<file path="config.mk">
export PLATFORM = asap7
export DESIGN_NAME = vga_out_dither
export DESIGN_NICKNAME = d
export VERILOG_FILES = /design/src/rtl/cheshire_hyperbus_pkg.sv /design/src/rtl/vga_dither_chan.sv /design/src/rtl/vga_out_dither.sv
export SDC_FILE = /design/constraint.sdc
export NUM_CORES = 1
export LEC_CHECK = 0
export BUFFER_PORTS_ARGS = -buffer_cell BUFx2_ASAP7_75t_R
export CORE_AREA = 1.5 1.5 9.3 9.5
export CORNER = TC
export CTS_CLUSTER_DIAMETER = 30
export DETAILED_ROUTE_END_ITERATION = 8
export DIE_AREA = 0 0 10.8 11
export GPL_ROUTABILITY_DRIVEN = 0
export GPL_TIMING_DRIVEN = 0
export PLACE_DENSITY = 0.54
export SKIP_LAST_GASP = 1
export SYNTH_ARGS = -nofsm -noshare
export SYNTH_HDL_FRONTEND = slang
export SYNTH_SLANG_ARGS = --single-unit
</file>
<file path="constraint.sdc">
# times in ps, capacitances in fF
create_clock -name clk_i -period 640 [get_ports clk_i]
set_input_delay 192 -clock clk_i [delete_from_list [all_inputs] [get_ports clk_i]]
set_output_delay 192 -clock clk_i [all_outputs]
set_load 10 [all_outputs]
</file>
<file path="src/rtl/cheshire_hyperbus_pkg.sv">
// =============================================================================
// cheshire_hyperbus_pkg : VGA pin widths and the 4x4 ordered-dither matrix
// Revision: 1.0
// =============================================================================
`default_nettype none

package cheshire_hyperbus_pkg;

   localparam int unsigned VgaOutRedWidth   = 3;
   localparam int unsigned VgaOutGreenWidth = 3;
   localparam int unsigned VgaOutBlueWidth  = 2;

   localparam logic [3:0] Bayer [0:3][0:3] = '{
      '{4'd0,  4'd8,  4'd2,  4'd10},
      '{4'd12, 4'd4,  4'd14, 4'd6 },
      '{4'd3,  4'd11, 4'd1,  4'd9 },
      '{4'd15, 4'd7,  4'd13, 4'd5 }
   };

   function automatic logic [3:0] bayer_lookup(input logic [1:0] row, input logic [1:0] col);
      return Bayer[row][col];
   endfunction

endpackage

`default_nettype wire

</file>
<file path="src/rtl/vga_dither_chan.sv">
// =============================================================================
// vga_dither_chan : one colour channel -- add threshold offset, saturate,
// truncate to pin width, register on valid pixels.
// Revision: 1.0
// =============================================================================
`default_nettype none

module vga_dither_chan #(
   parameter int unsigned InW  = 5,
   parameter int unsigned OutW = 3
) (
   input  logic            clk_i,
   input  logic            rst_ni,
   input  logic            valid_i,
   input  logic            dither_en_i,
   input  logic [3:0]      thresh_i,
   input  logic [InW-1:0]  chan_i,
   output logic [OutW-1:0] chan_o
);

   localparam int Diff     = int'(InW) - int'(OutW);
   localparam int ShiftOut = (Diff > 0) ? Diff : 0;
   localparam int ShiftT   = (Diff > 0 && Diff <= 4) ? (4 - Diff) : 4;

   if (Diff < 0 || Diff > 4) begin : g_width_check
      $error("vga_dither_chan: input width minus output width must be 0..4");
   end

   logic [InW:0]    offset;
   logic [InW:0]    sum;
   logic [InW-1:0]  sat;
   logic [OutW-1:0] chan_d, chan_q;

   // The offset is always below 2**Diff, so it fits in InW+1 bits.
   always_comb begin
      offset = '0;
      if (dither_en_i && (Diff > 0)) begin
         offset = (InW+1)'(thresh_i >> ShiftT);
      end
      sum    = {1'b0, chan_i} + offset;
      sat    = sum[InW] ? '1 : sum[InW-1:0];
      chan_d = chan_q;
      if (valid_i) begin
         chan_d = OutW'(sat >> ShiftOut);
      end
   end

   always_ff @(posedge clk_i or negedge rst_ni) begin
      if (!rst_ni) begin
         chan_q <= '0;
      end else begin
         chan_q <= chan_d;
      end
   end

   assign chan_o = chan_q;

endmodule

`default_nettype wire

</file>
<file path="src/rtl/vga_out_dither.sv">
// =============================================================================
// vga_out_dither : ordered-dither RGB reduction to VGA pin widths with
// 1-stage sync delay. Define VGA_DITHER_TEMPORAL_EN for frame-rotated dither.
// Revision: 1.0
// =============================================================================
`default_nettype none

module vga_out_dither
   import cheshire_hyperbus_pkg::*;
#(
   parameter int unsigned InRedW        = 5,
   parameter int unsigned InGreenW      = 6,
   parameter int unsigned InBlueW       = 5,
   parameter int unsigned OutRedW       = VgaOutRedWidth,
   parameter int unsigned OutGreenW     = VgaOutGreenWidth,
   parameter int unsigned OutBlueW      = VgaOutBlueWidth,
   parameter bit          SyncActiveLow = 1'b1
) (
   input  logic                 clk_i,
   input  logic                 rst_ni,
   input  logic                 pix_valid_i,
   input  logic                 dither_en_i,
   input  logic                 hsync_i,
   input  logic                 vsync_i,
   input  logic [InRedW-1:0]    red_i,
   input  logic [InGreenW-1:0]  green_i,
   input  logic [InBlueW-1:0]   blue_i,
   output logic                 hsync_o,
   output logic                 vsync_o,
   output logic [OutRedW-1:0]   red_o,
   output logic [OutGreenW-1:0] green_o,
   output logic [OutBlueW-1:0]  blue_o
);

   localparam logic SyncIdle = SyncActiveLow ? 1'b1 : 1'b0;

   logic       hs_act, vs_act, hs_edge, vs_edge;
   logic       hs_act_q, hs_act_d, vs_act_q, vs_act_d;
   logic       hsync_q, hsync_d, vsync_q, vsync_d;
   logic [1:0] col_q, col_d, row_q, row_d;
   logic [1:0] bayer_col;
   logic [3:0] thresh;

   assign hs_act  = hsync_i ^ SyncActiveLow;
   assign vs_act  = vsync_i ^ SyncActiveLow;
   assign hs_edge = pix_valid_i & hs_act & ~hs_act_q;
   assign vs_edge = pix_valid_i & vs_act & ~vs_act_q;

   // A clear always wins over an increment in the same pixel.
   always_comb begin
      hs_act_d = hs_act_q;
      vs_act_d = vs_act_q;
      hsync_d  = hsync_q;
      vsync_d  = vsync_q;
      col_d    = col_q;
      row_d    = row_q;
      if (pix_valid_i) begin
         hs_act_d = hs_act;
         vs_act_d = vs_act;
         hsync_d  = hsync_i;
         vsync_d  = vsync_i;
         col_d    = hs_edge ? 2'd0 : col_q + 2'd1;
         if (vs_edge) begin
            row_d = 2'd0;
         end else if (hs_edge) begin
            row_d = row_q + 2'd1;
         end
      end
   end

   always_ff @(posedge clk_i or negedge rst_ni) begin
      if (!rst_ni) begin
         hs_act_q <= 1'b0;
         vs_act_q <= 1'b0;
         hsync_q  <= SyncIdle;
         vsync_q  <= SyncIdle;
         col_q    <= 2'd0;
         row_q    <= 2'd0;
      end else begin
         hs_act_q <= hs_act_d;
         vs_act_q <= vs_act_d;
         hsync_q  <= hsync_d;
         vsync_q  <= vsync_d;
         col_q    <= col_d;
         row_q    <= row_d;
      end
   end

`ifdef VGA_DITHER_TEMPORAL_EN
   logic [1:0] frame_q, frame_d;

   always_comb begin
      frame_d = frame_q;
      if (vs_edge) begin
         frame_d = frame_q + 2'd1;
      end
   end

   always_ff @(posedge clk_i or negedge rst_ni) begin
      if (!rst_ni) begin
         frame_q <= 2'd0;
      end else begin
         frame_q <= frame_d;
      end
   end

   // Rotating the column per frame shifts the pattern so it averages over time.
   assign bayer_col = col_q + frame_q;
`else
   assign bayer_col = col_q;
`endif

   assign thresh = bayer_lookup(row_q, bayer_col);

   vga_dither_chan #(.InW(InRedW), .OutW(OutRedW)) u_chan_red (
      .clk_i       (clk_i),
      .rst_ni      (rst_ni),
      .valid_i     (pix_valid_i),
      .dither_en_i (dither_en_i),
      .thresh_i    (thresh),
      .chan_i      (red_i),
      .chan_o      (red_o)
   );

   vga_dither_chan #(.InW(InGreenW), .OutW(OutGreenW)) u_chan_green (
      .clk_i       (clk_i),
      .rst_ni      (rst_ni),
      .valid_i     (pix_valid_i),
      .dither_en_i (dither_en_i),
      .thresh_i    (thresh),
      .chan_i      (green_i),
      .chan_o      (green_o)
   );

   vga_dither_chan #(.InW(InBlueW), .OutW(OutBlueW)) u_chan_blue (
      .clk_i       (clk_i),
      .rst_ni      (rst_ni),
      .valid_i     (pix_valid_i),
      .dither_en_i (dither_en_i),
      .thresh_i    (thresh),
      .chan_i      (blue_i),
      .chan_o      (blue_o)
   );

   assign hsync_o = hsync_q;
   assign vsync_o = vsync_q;

endmodule

`default_nettype wire

</file>
Yosys cells after proc, flatten, opt, wreduce, memory -nomap -nowiden
Index checks and enable logic that the tools add are counted.

storage, ports and cells
  logic and storage cells = 43
  register bits = 16
  bits of input ports = 22
  output and inout bits = 10

operators by class
  magnitude comparators = 2
  bitwise operators = 10
  multiplexer cells = 15
  $add $sub $neg = 5
  reductions and logical operators = 2

operators with widths
  kind                                                            count
  16-bit binary-select mux with 2-bit select                      1
  16-bit 2-to-1 mux                                               2
  5-bit by 6-bit adder with 6-bit output                          2
  5-bit 2-to-1 mux                                                2
  4-bit binary-select mux with 2-bit select                       1
  2-bit 2-to-1 mux                                                4
  4-bit 2-to-1 mux                                                2
  6-bit by 7-bit adder with 7-bit output                          1
  3-bit greater-or-equal comparator (second input constant)       2
  3-bit 2-to-1 mux                                                2
  6-bit 2-to-1 mux                                                1
  2-bit NOT with 3-bit output                                     2
  2-bit by 1-bit adder with 2-bit output (second input constant)  2
  1-bit AND                                                       4
  1-bit NOT                                                       4
  2-bit AND reduction                                             1
  2-bit nonzero test                                              1

Logic depth before layout (Yosys ltp)
Gate-level depths: netlist of run 1.

  word-level depth = 10
  gate-level depth with buffers = 6
  mapped depth without buffers = 5

By module
A second synthesis of run 1 with hierarchy kept.

unflattened totals
  cell total of the unflattened synthesis = 110
  area, all modules = 14.784 µm²

by module, submodules not included
  module                           area each (µm²)  times used  cells an instance  sequential area each (µm²)
  vga_out_dither                   5.890            1           38                 3.033
  vga_dither_chan at u_chan_green  3.266            1           26                 1.137
  vga_dither_chan at u_chan_red    3.237            1           26                 1.137
  vga_dither_chan at u_chan_blue   2.391            1           20                 0.758

Worst setup path after synthesis of run 1
No wires, ideal clock.

  kind = input -> register
  from = in pix_valid_i
  to = reg row_q[1]
  path slack = 284.1 ps
  data arrival time = 347.9 ps
  required time = 632.0 ps
  stages on the path = 6
  cell sequence = BUFx2 INVx1 OR3x1 NOR2x1 XNOR2x2 AND2x2

between the ends
  word-level cells in the longest chain between the ends = 4

ends and longest elaborated chain
  item                                        line                                        source
  start: declaration                          vga_out_dither.sv:21                        input logic pix_valid_i,
  1-bit AND (on tied branches) (2 in series)  vga_out_dither.sv:46, vga_out_dither.sv:47
  2-bit nonzero test (no line)                -
  2-bit AND reduction (no line)               -
  end signal: assignment                      vga_out_dither.sv:85                        row_q <= row_d;
  end: declaration                            vga_out_dither.sv:40                        logic [1:0] col_q, col_d, row_q, row_d;

Parallel ways exist; a longest one is shown, timed or not.
A chain may end at the register's enable or synchronous reset.

Final worst setup path of run 1
  from = reg hsync_q (netlist: hsync_o)
  to = out hsync_o

RTL lines
  item                      line                  source
  start: declaration        vga_out_dither.sv:39  logic hsync_q, hsync_d, vsync_q, vsync_d;
  start signal: assignment  vga_out_dither.sv:75  hsync_q <= SyncIdle;
  start signal: assignment  vga_out_dither.sv:82  hsync_q <= hsync_d;
  end: declaration          vga_out_dither.sv:28  output logic hsync_o,

No word-level cell between the ends.

==> metrics.md, run 1 <==
| Metric | Value |
|---|---|
| Vias in the first global route | `1180` |
| Crit start category | `flip-flop` |
| Worst vdd rail ir drop | `slightly above 0.9 mV` |
| Average cell area after synthesis | `~0.13 sq um` |
| Top post-synthesis cells by count | `INVx1, DFFASRHQNx1, AND3x1` |
| Hold buffers post-CTS | `0` |
| Tcrit/Tclk final | `a little under three fifths` |
| R2R setup slack | `370 ps` |
| Wire length on M2 | `116 um` |
| Seq/Total Area, Yosys | `41.3%` |
| Resized Gates After CTS | `0` |
| Total Routing Usage GR | `3.40%` |
| Cell area after synthesis | `14.7 sq um` |
| WL M4 | `19 um` |
| Area of the core | `approximately 61 sq um` |
| Crit path max fanout | `2` |
| Leading area contributor after synthesis | `DFFASRHQNx1` |
| Kind of critical path | `flip-flop to output pin` |
| Inserted Diodes | `0` |
| Via count | `1147` |
| Clock root buffer | `BUFx2` |
| Post-CTS Setup Bufs | `0` |
| Fin crit period | `356 ps` |
| PortBufs | `30` |
| I/O pin count | `32` |
| Max cap viols | `0` |
| Antenna Violating Nets Remaining | `0` |
| Post-Place Cells | `214` |
| H-Tree Depth | `1` |
| Achievable frequency | `between 2000 and 3000 MHz` |
| Worst skew pair latency | `~43 ps` |
| Yosys top cell area share | `between 40% and 50%` |
| Leakage | `0.0119 uW` |
| Overflow after GRT | `0` |
| Cell with the most instances after synthesis | `INVx1` |
| Clk buf depth | `2` |
| Setup crit end kind | `output pin` |
| Synth top area cells | `DFFASRHQNx1, INVx1, AND3x1` |
| Least-Margin Pin Slew | `79.1 ps` |
| Dpl ws | `245 ps` |
| DR pass1 iterations | `3` |
| Die area | `119 sq um` |
| Wire length per cell | `1.47 um` |
| Clk sinks | `16` |
| P&R area growth vs syn | `32.3%` |
| Die Width | `10.8 um` |
| Via density per instance | `5.29` |
| Main synth FF type | `DFFASRHQNx1` |
| Post-Syn Instances | `111` |
| Setup tns final | `0 ps` |
| M3 WL | `154 um` |
| HP Start | `hsync_o` |
| Rows | `29` |
| Die Y | `11 um` |
| Status | `complete, no violations` |
| Final std cells w/o fill | `217` |
| FF-to-FF path depth | `5` |
| Slew Viols, Final | `0` |
| Largest net degree at the start of global routing | `17` |
| Yosys reg bits | `16` |
| CTS tree | `done` |
| CTS buffer count | `3` |
| Ratio of cells with drive above 1 in the final layout | `between 30% and 40%` |
| Clock skew | `3.18 ps` |
| Worst Setup EP | `hsync_o` |
| Worst Path Arrival | `roughly 160 ps` |
| Final nets | `183` |
| First-pass GRT wire length | `between 500 and 600 um` |
| WL final | `318 um` |
| Final Hold Viols | `0` |
| Worst path required time | `448 ps` |
| Async SR Flop Fraction | `100%` |
| Initial Utilization | `24.1%` |
| Iter 0 DRT Violations | `19` |
| Synth unique cells | `26` |
| Critical R2R Launch | `row_q[0]` |
| Clk slew on worst S/H paths | `28 ps` |
| # setup viols final | `0` |
| Reg2reg end | `u_chan_green.chan_o[0]` |
| Crit. Startpoint | `hsync_o` |
| Pwr dens | `~5300 mW/mm^2` |
| Synth warn | `1` |
| Setup WS post-layout | `284 ps` |
| Fill cell count | `approximately 320` |
| Worst min path class | `flip-flop to flip-flop` |
| HPWL Detailed | `262 um` |
| Unrepaired setup endpoints after global routing | `false` |
| Relative slew slack | `75.3%` |
| # DRC | `0` |
power by group:
group | leakage, uW | switching (uW) | internal, uW
Clock | 0.000205 | 8.96 | 4.89
Sequential | 0.00287 | 4.49 | 32.8
Combinational | 0.00883 | 29.9 | 22.8
metrics by stage:
step	hold WS, ps	util [%]	power (uW)	instance area [sq um]
6_report	55.9	31.9	104	19.4
2_1_floorplan	54.9	-	80.7	15.4
3_3_place_gp	57.0	31.6	90.9	19.2
5_1_grt	57.7	31.9	108	19.4
4_1_cts	56.1	31.9	105	19.4
3_5_place_dp	57.3	31.6	90.9	19.2
layout make-up:
type	instances	area [sq um]	share of cell area [%]
plain buffers	4	0.306	1.57
multi-input cells	70	7.41	38.1
repair buffers	30	2.19	11.2
inverters	20	0.875	4.50
well taps	58	1.69	8.70
flip-flops and latches	16	6.07	31.2
tie cells	16	0.700	3.60
clock buffers	3	0.219	1.12
flip-flops by register name, indices dropped and copies added, names as in the netlist:
register / flops
vs_act_q: 1
vsync_o: 1
u_chan_red.chan_o: 3
row_q: 2
hs_act_q: 1
hsync_o: 1
bayer_col: 2
u_chan_green.chan_o: 3
u_chan_blue.chan_o: 2
layout by cell type, fill, tap and decap left out:
cell	Yosys	final
BUFx2	3	36
INVx1	20	20
NOR2x1	2	2
NAND2x1	7	7
OA22x2	2	2
AO21x1	8	8
BUFx3	1	1
AND3x1	9	9
AO22x1	1	1
AOI221x1	1	1
AO32x1	1	1
OR3x1	4	4
OR4x1	3	3
TIEHIx1	1	16
XNOR2x2	2	2
DFFASRHQNx1	16	16
OA21x2	5	5
AND4x1	2	2
OA211x2	6	6
OAI21x1	5	5
XOR2x2	2	2
AND4x2	1	1
OR2x2	2	2
OA31x2	1	1
AOI21x1	2	2
AND2x2	4	4
cell families (layout without fill, tap and decap cells):
group                     after synthesis  after routing  share of synthesized area (%)
and+or+nand+nor                        34             34                           20.9
AOI/OAI and AO/OA                      32             32                           25.1
buffers and inverters                  24             57                           8.04
DFF                                    16             16                           41.3
xor gates and xnor gates                4              4                           4.37
other                                   1             16                          0.298
critical path: stages, from the launching register on:
cell and delay [ps]:
DFFASRHQNx1 69, INVx1 13, BUFx2 38
how the worst min path moves through the flow:
stage,end,slack [ps],cells past startpoint
final,hsync_o,56,1
after global routing,hsync_o,58,1
after CTS,hsync_o,56,1
after detailed placement,hsync_o,57,1
after global placement,vsync_o,57,1
after floorplan,hsync_o,55,1
layer usage:
layer	track usage, %	up-vias	part of all wire [%]
M1	-	459	-
M2	6.39	605	36
M3	6.87	57	48
M4	1.36	26	6.0
M5	1.97	0	8.8
M6	0	0	0
M7	0	-	0
Power figures use the tool's default switching activity.
==> inputs of run 2 (changes only) <==
Settings changed: ABC_AREA set to 1, CORE_AREA 1.5 1.5 9.3 9.5 to 1.5 1.5 9.4 9.6, DIE_AREA 0 0 10.8 11 to 0 0 10.9 11.1.
Clock period 640 ps to 340 ps, I/O delays scaled along.
==> run 2 against run 1 <==
  * Via count decreased by 7.0%
  * Largest cell class unchanged
  * Sequential power up 77%
  * Wire length shrank 6.3%
  * Register-to-register slack worse by 280 ps
  * Count of clock-buffer cells in the layout rose by 1
  * Critical path depth stayed put
  * Sequential share of layout area decreased by 1.1 points
  * Critical path type unchanged
  * Highest routed layer unchanged
  * Worst hold slack got worse by 0.51 ps
==> metrics.md, run 2 <==
| Metric | Value |
|---|---|
| Status | `complete, no violations` |
| Initial Utilization | `24.6% (+0.50 points)` |
| Synth warn | `1 (unchanged)` |
| Max cap viols | `0 (unchanged)` |
| Hold EP | `hs_act_q` |
| Fin area | `20.1 sq um (+3.5%)` |
| Placed Area | `19.7 sq um (+2.7%)` |
| Crit path max fanout | `2 (unchanged)` |
| P&R area growth vs syn | `32.4% (about the same)` |
| Most frequent cells in the layout | `BUFx2, INVx1, DFFASRHQNx1, TIEHIx1` |
| Commonest non-fill, non-tap cell in the layout | `BUFx2` |
| Leading area contributor after synthesis | `DFFASRHQNx1` |
| Async SR Flop Fraction | `100% (unchanged)` |
| Cell with the most instances after synthesis | `INVx1` |
| Total Routing Usage GR | `3.20% (-0.20 points)` |
| Synth unique cells | `23 (-12%)` |
| Resized Gates After CTS | `0 (unchanged)` |
| Ratio of cells with drive above 1 in the final layout | `32.1% (-6.9 points)` |
| Setup tns final | `0 ps (unchanged)` |
| Slew Viols, Final | `0 (unchanged)` |
| Setup WS post-layout | `74.0 ps (-209 ps)` |
| Reg2reg end | `u_chan_red.chan_o[0]` |
| Fin crit period | `266 ps` |
| # setup viols final | `0 (unchanged)` |
| Dpl ws | `62.6 ps (-182 ps)` |
| HP Start | `hs_act_q` |
| FF-to-FF path depth | `7 (+2)` |
| Area of the core | `61.7 sq um (+1.4%)` |
| Worst vdd rail ir drop | `1.60 mV (+75%)` |
| H-Tree Depth | `1 (unchanged)` |
| Clk slew on worst S/H paths | `29 ps (about the same)` |
| Post-CTS Setup Bufs | `0 (unchanged)` |
| Die Y | `11.1 um (+0.91%)` |
| Yosys top cell area share | `39.9% (-1.4 points)` |
| Rows | `29 (unchanged)` |
| Setup crit end kind | `output pin` |
| Clk sinks | `16 (unchanged)` |
| Worst min path class | `flip-flop to flip-flop` |
| Worst path required time | `238 ps (-210 ps)` |
| Post-Syn Instances | `116 (+4.5%)` |
| Clk buf depth | `2 (unchanged)` |
| Tcrit/Tclk final | `78.2%` |
| Hold buffers post-CTS | `0 (unchanged)` |
| HPWL Detailed | `247 um (-5.9%)` |
| Via count | `1067 (-7.0%)` |
| Final nets | `188 (+2.7%)` |
| # DRC | `0 (unchanged)` |
| CTS buffer count | `3 (unchanged)` |
| Achievable frequency | `about 3800 MHz` |
| Crit start category | `flip-flop` |
| Die area | `121 sq um (+1.8%)` |
| Yosys reg bits | `16 (unchanged)` |
| Overflow after GRT | `0 (unchanged)` |
| Final Hold Viols | `0 (unchanged)` |
| Kind of critical path | `flip-flop to output pin` |
| Critical R2R Launch | `row_q[0]` |
| Main synth FF type | `DFFASRHQNx1` |
| Clock root buffer | `BUFx2` |
| Cell area after synthesis | `15.2 sq um (+3.5%)` |
| Clock skew | `3.45 ps (+0.266 ps)` |
| Die Width | `10.9 um (+0.93%)` |
| Largest net degree at the start of global routing | `17 (unchanged)` |
| Leakage | `0.0120 uW (+1.2%)` |
| Via density per instance | `4.78 (-9.5%)` |
| Synth top area cells | `DFFASRHQNx1, OAI21x1, INVx1` |
| Pwr dens | `9300 mW/mm^2 (+74%)` |
| WL final | `298 um (-6.3%)` |
| Worst hold path depth | `1 (unchanged)` |
| Worst skew pair latency | `44 ps (about the same)` |
| Average cell area after synthesis | `0.131 sq um (-0.99%)` |
| Relative slew slack | `76.4% (+1.1 points)` |
| First-pass GRT wire length | `495 um (-3.1%)` |
| Inserted Diodes | `0 (unchanged)` |
| DR pass1 iterations | `2 (-1)` |
| Seq/Total Area, Yosys | `39.9% (-1.4 points)` |
| Top post-synthesis cells by count | `INVx1, DFFASRHQNx1, NAND2x1, OAI21x1, NOR2x1` |
| PortBufs | `30 (unchanged)` |
| CTS tree | `done` |
| I/O pin count | `32 (unchanged)` |
| Least-Margin Pin Slew | `75.7 ps (-3.44 ps)` |
| Iter 0 DRT Violations | `18 (-1)` |
| Unrepaired setup endpoints after global routing | `false` |
| Vias in the first global route | `1044 (-12%)` |
| Wire length per cell | `1.34 um (-8.8%)` |
| R2R setup slack | `90 ps (-281 ps)` |
| Worst Path Arrival | `164 ps (about the same)` |
| Antenna Violating Nets Remaining | `0 (unchanged)` |
run 2: changes by cell type in the layout (fill, tap and decap cells not counted), sizes merged, moves of 4 or more:
cell	before	now
NOR2	2	10
OA211	6	0
INV	20	28
AOI21	2	7
AND3	9	1
NAND2	7	12
OAI21	5	11
OA21	5	9
run 2: worst max path at each step:
stage               slack, ps  cells after the start                   start                     end
CTS                        72                      2    u_chan_red.chan_o[2]                red_o[2]
finish                     74                      2  u_chan_green.chan_o[2]              green_o[2]
global placement           64                      7             dither_en_i  u_chan_green.chan_o[0]
detailed placement         63                      7             dither_en_i  u_chan_green.chan_o[0]
global route               66                      2    u_chan_red.chan_o[2]                red_o[2]
floorplan                  84                      7             pix_valid_i                row_q[1]
run 2: cells by family after synthesis:
| logic type | Yosys count | synth area share, % |
|---|---|---|
| buffers and inverters | 30 | 10.1 |
| AOI/OAI and AO/OA | 36 | 26.9 |
| DFF | 16 | 39.9 |
| and+or+nand+nor | 29 | 18.5 |
| other | 1 | 0.288 |
| xor gates and xnor gates | 4 | 4.31 |
run 2: area by class of cell:
type                            instances  area [sq um]
Tap cell                               58          1.69
Clock buffer                            4         0.394
Sequential cell                        16          6.07
Multi-Input combinational cell         69          7.57
Buffer                                  2         0.219
Fill cell                             337          41.6
Tie cell                               16         0.700
Timing Repair Buffer                   30          2.19
Inverter                               28          1.31
run 2: through the flow:
| step | instances | power (uW) | hold WS, ps | utilization, % |
|---|---|---|---|---|
| floorplan | 131 | 136 | 54.2 | - |
| global placement | 219 | 152 | 56.5 | 32.0 |
| detailed placement | 219 | 153 | 56.8 | 32.0 |
| CTS | 223 | 190 | 55.3 | 32.6 |
| global route | 223 | 194 | 57.8 | 32.6 |
| finish | 223 | 187 | 55.4 | 32.6 |
run 2: critical path, cell delays in order (launching register included):
cell,delay [ps]
DFFASRHQNx1,68
INVx1,13
BUFx2,38
run 2: power breakdown:
part / leakage [uW] / switching (uW) / internal (uW)
Clock: 0.000443 / 18.1 / 18.9
Combinational: 0.00878 / 52.1 / 32.3
Sequential: 0.00283 / 6.97 / 58.9
run 2: metal layers:
metal / routed length, um / global-route usage (%) / up-vias / part of all wire [%]
M7: 0 / 0 / - / 0
M3: 121 / 5.23 / 48 / 41
M1: - / - / 443 / -
M4: 22 / 1.57 / 16 / 7.4
M2: 134 / 7.67 / 560 / 45
M5: 19 / 1.24 / 0 / 6.4
M6: 0 / 0 / 0 / 0
==> inputs of run 3 (changes only) <==
Settings changed: ABC_AREA 1 to 0, CORE_AREA 1.5 1.5 9.4 9.6 to 1.5 1.5 9.3 9.5, DIE_AREA 0 0 10.9 11.1 to 0 0 10.8 11.
Clock period 340 ps to 260 ps, I/O delays scaled along.
==> run 3 against run 2 <==
  * Combinational power increased by 65%
  * Largest power group unchanged
  * First-iteration DRC count decreased by 28%
  * Final cell count decreased by 1.8%
  * Total power increased by 39%
  * Final area decreased by 2.5%
  * Worst setup slack got worse by 68 ps
  * Critical endpoint is now u_chan_green.chan_o[0]
  * Utilization decreased by 0.39 points
  * Sequential power increased by 33%
  * Worst hold slack got worse by 17 ps
  * Count of clock-buffer cells in the layout decreased by 1
  * Non-clock buffer count increased by 4
==> metrics.md, run 3 (synthesis gave the netlist of run 1 again) <==
| Metric | Value |
|---|---|
| Most frequent cells in the layout | `BUFx2, INVx1, DFFASRHQNx1, TIEHIx1, AND3x1` |
| Crit. Startpoint | `bayer_col[1]` |
| Kind of critical path | `flip-flop to flip-flop` |
| Setup tns final | `0 ps (unchanged)` |
| Crit path max fanout | `5 (+3)` |
| # DRC | `0 (unchanged)` |
| Clk buf depth | `2 (unchanged)` |
| Die Width | `10.8 um (-0.92%)` |
| Unrepaired setup endpoints after global routing | `false` |
| Worst skew pair latency | `43 ps (about the same)` |
| Relative slew slack | `75.4% (-0.94 points)` |
| Final Hold Viols | `0 (unchanged)` |
| Largest net degree at the start of global routing | `17 (unchanged)` |
| Leakage | `0.0121 uW (+0.63%)` |
| Fill cell count | `315 (-6.5%)` |
| Worst path required time | `300 ps (+62 ps)` |
| WL M4 | `21 um (-4.5%)` |
| Wire length on M2 | `113 um (-16%)` |
| Commonest non-fill, non-tap cell in the layout | `BUFx2` |
| WL final | `316 um (+6.0%)` |
| Clk slew on worst S/H paths | `26 ps (-3 ps)` |
| Design Power | `261 uW (+39%)` |
| Total Routing Usage GR | `3.40% (+0.20 points)` |
| Inserted Diodes | `0 (unchanged)` |
| Worst min path class | `primary input to asynchronous set/reset pin` |
| DR pass1 iterations | `3 (+1)` |
| PortBufs | `30 (unchanged)` |
| Overflow after GRT | `0 (unchanged)` |
| Clock root buffer | `BUFx2` |
| Critical R2R Launch | `bayer_col[1]` |
| Initial Utilization | `24.1% (-0.50 points)` |
| Post-Route Utilization | `32.2% (-0.39 points)` |
| Achievable frequency | `3930 MHz` |
| Dpl ws | `-21.3 ps (-83.9 ps)` |
| # setup viols final | `0 (unchanged)` |
| P&R area growth vs syn | `33.5%` |
| Area occupied by registers | `6.07 sq um (unchanged)` |
| Die area | `119 sq um (-1.8%)` |
| Iter 0 DRT Violations | `13 (-5)` |
| Setup crit end kind | `flip-flop` |
| Tcrit/Tclk final | `a little over nine tenths` |
| Worst Path Arrival | `294 ps (+130 ps)` |
| Status | `complete, no violations` |
| Fin crit period | `254 ps` |
| H-Tree Depth | `1 (unchanged)` |
| I/O pin count | `32 (unchanged)` |
| Clock skew | `3.38 ps (-0.0752 ps)` |
| Hold buffers post-CTS | `0 (unchanged)` |
| Worst vdd rail ir drop | `2.27 mV (+41%)` |
| CTS buffer count | `3 (unchanged)` |
| Final nets | `185 (-1.6%)` |
| Ratio of cells with drive above 1 in the final layout | `39.8% (+7.6 points)` |
| Via density per instance | `5.30 (+11%)` |
| Via count | `1160 (+8.7%)` |
| Area of the multi-input gates | `7.41 sq um (-2.1%)` |
| Area of the core | `60.9 sq um (-1.4%)` |
| Setup WS post-layout | `5.61 ps (-68.4 ps)` |
| Die Y | `11 um (-0.90%)` |
| Rows | `29 (unchanged)` |
| Resized Gates After CTS | `0 (unchanged)` |
| Antenna Violating Nets Remaining | `0 (unchanged)` |
| M3 WL | `153 um (+26%)` |
| Clk sinks | `16 (unchanged)` |
| HPWL Detailed | `262 um (+6.3%)` |
| Wire length per cell | `1.44 um (+8.0%)` |
| Vias in the first global route | `1184 (+13%)` |
| First-pass GRT wire length | `511 um (+3.2%)` |
| Least-Margin Pin Slew | `78.7 ps (+2.99 ps)` |
| Slew Viols, Final | `0 (unchanged)` |
| CTS tree | `done` |
| Max cap viols | `0 (unchanged)` |
| Crit start category | `flip-flop` |
| Post-CTS Setup Bufs | `1 (+1)` |
| Pwr dens | `13300 mW/mm^2 (+43%)` |
## run 3: changes by cell type in the layout (fill, tap and decap cells not counted), moves of 5 or more
| cell | change |
|---|---|
| NOR2x1 | -8 |
| OAI21x1 | -6 |
| OA211x2 | +6 |
| INVx1 | -5 |
| AOI21x1 | -5 |
| AND3x1 | +8 |
## run 3: final cells by class
class,count,share of cell area [%]
clock buffer,3,1.11
multi-input combinational,70,37.7
tap,58,8.62
sequential,16,30.9
tie,16,3.57
buffer,4,1.56
timing repair buffer,32,12.0
inverter,20,4.46
## run 3: critical path: stages (launching register included)
cell	delay [ps]
DFFASRHQNx1	71
XOR2x2	35
AO32x1	32
OA31x2	37
OR4x1	39
OA211x2	37
## run 3: per-layer routing
metal	share of wire, %	vias up	global-route usage, %
M4	6.6	26	1.36
M6	0	0	0
M3	48	53	6.87
M5	8.9	0	1.97
M2	36	618	6.39
M7	0	-	0
M1	-	463	-
## run 3: where the power goes
group | switching [uW] | internal (uW)
clock | 21.7 | 12.0
combinational | 78.3 | 60.8
sequential | 7.25 | 80.6
total | 107 | 153
## run 3: worst paths after layout
path | to | slack [ps] | cells after the start
max | u_chan_green.chan_o[0] | 6 | 5
min | u_chan_blue.chan_o[1] | 38 | 1
max reg2reg | u_chan_green.chan_o[0] | 6 | 5
min reg2reg | hsync_o | 56 | 1
max in group asynchronous | vsync_o | 177 | 1
min in group clk_i | hsync_o | 54 | 3
## run 3: metrics by stage
| stage | cells | area, sq um | hold WS [ps] |
|---|---|---|---|
| 2_1_floorplan | 126 | 15.4 | 51.3 |
| 3_3_place_gp | 214 | 19.2 | 57.0 |
| 3_5_place_dp | 214 | 19.2 | 57.3 |
| 4_1_cts | 218 | 19.5 | 38.3 |
| 5_1_grt | 219 | 19.6 | 38.1 |
| 6_report | 219 | 19.6 | 38.0 |
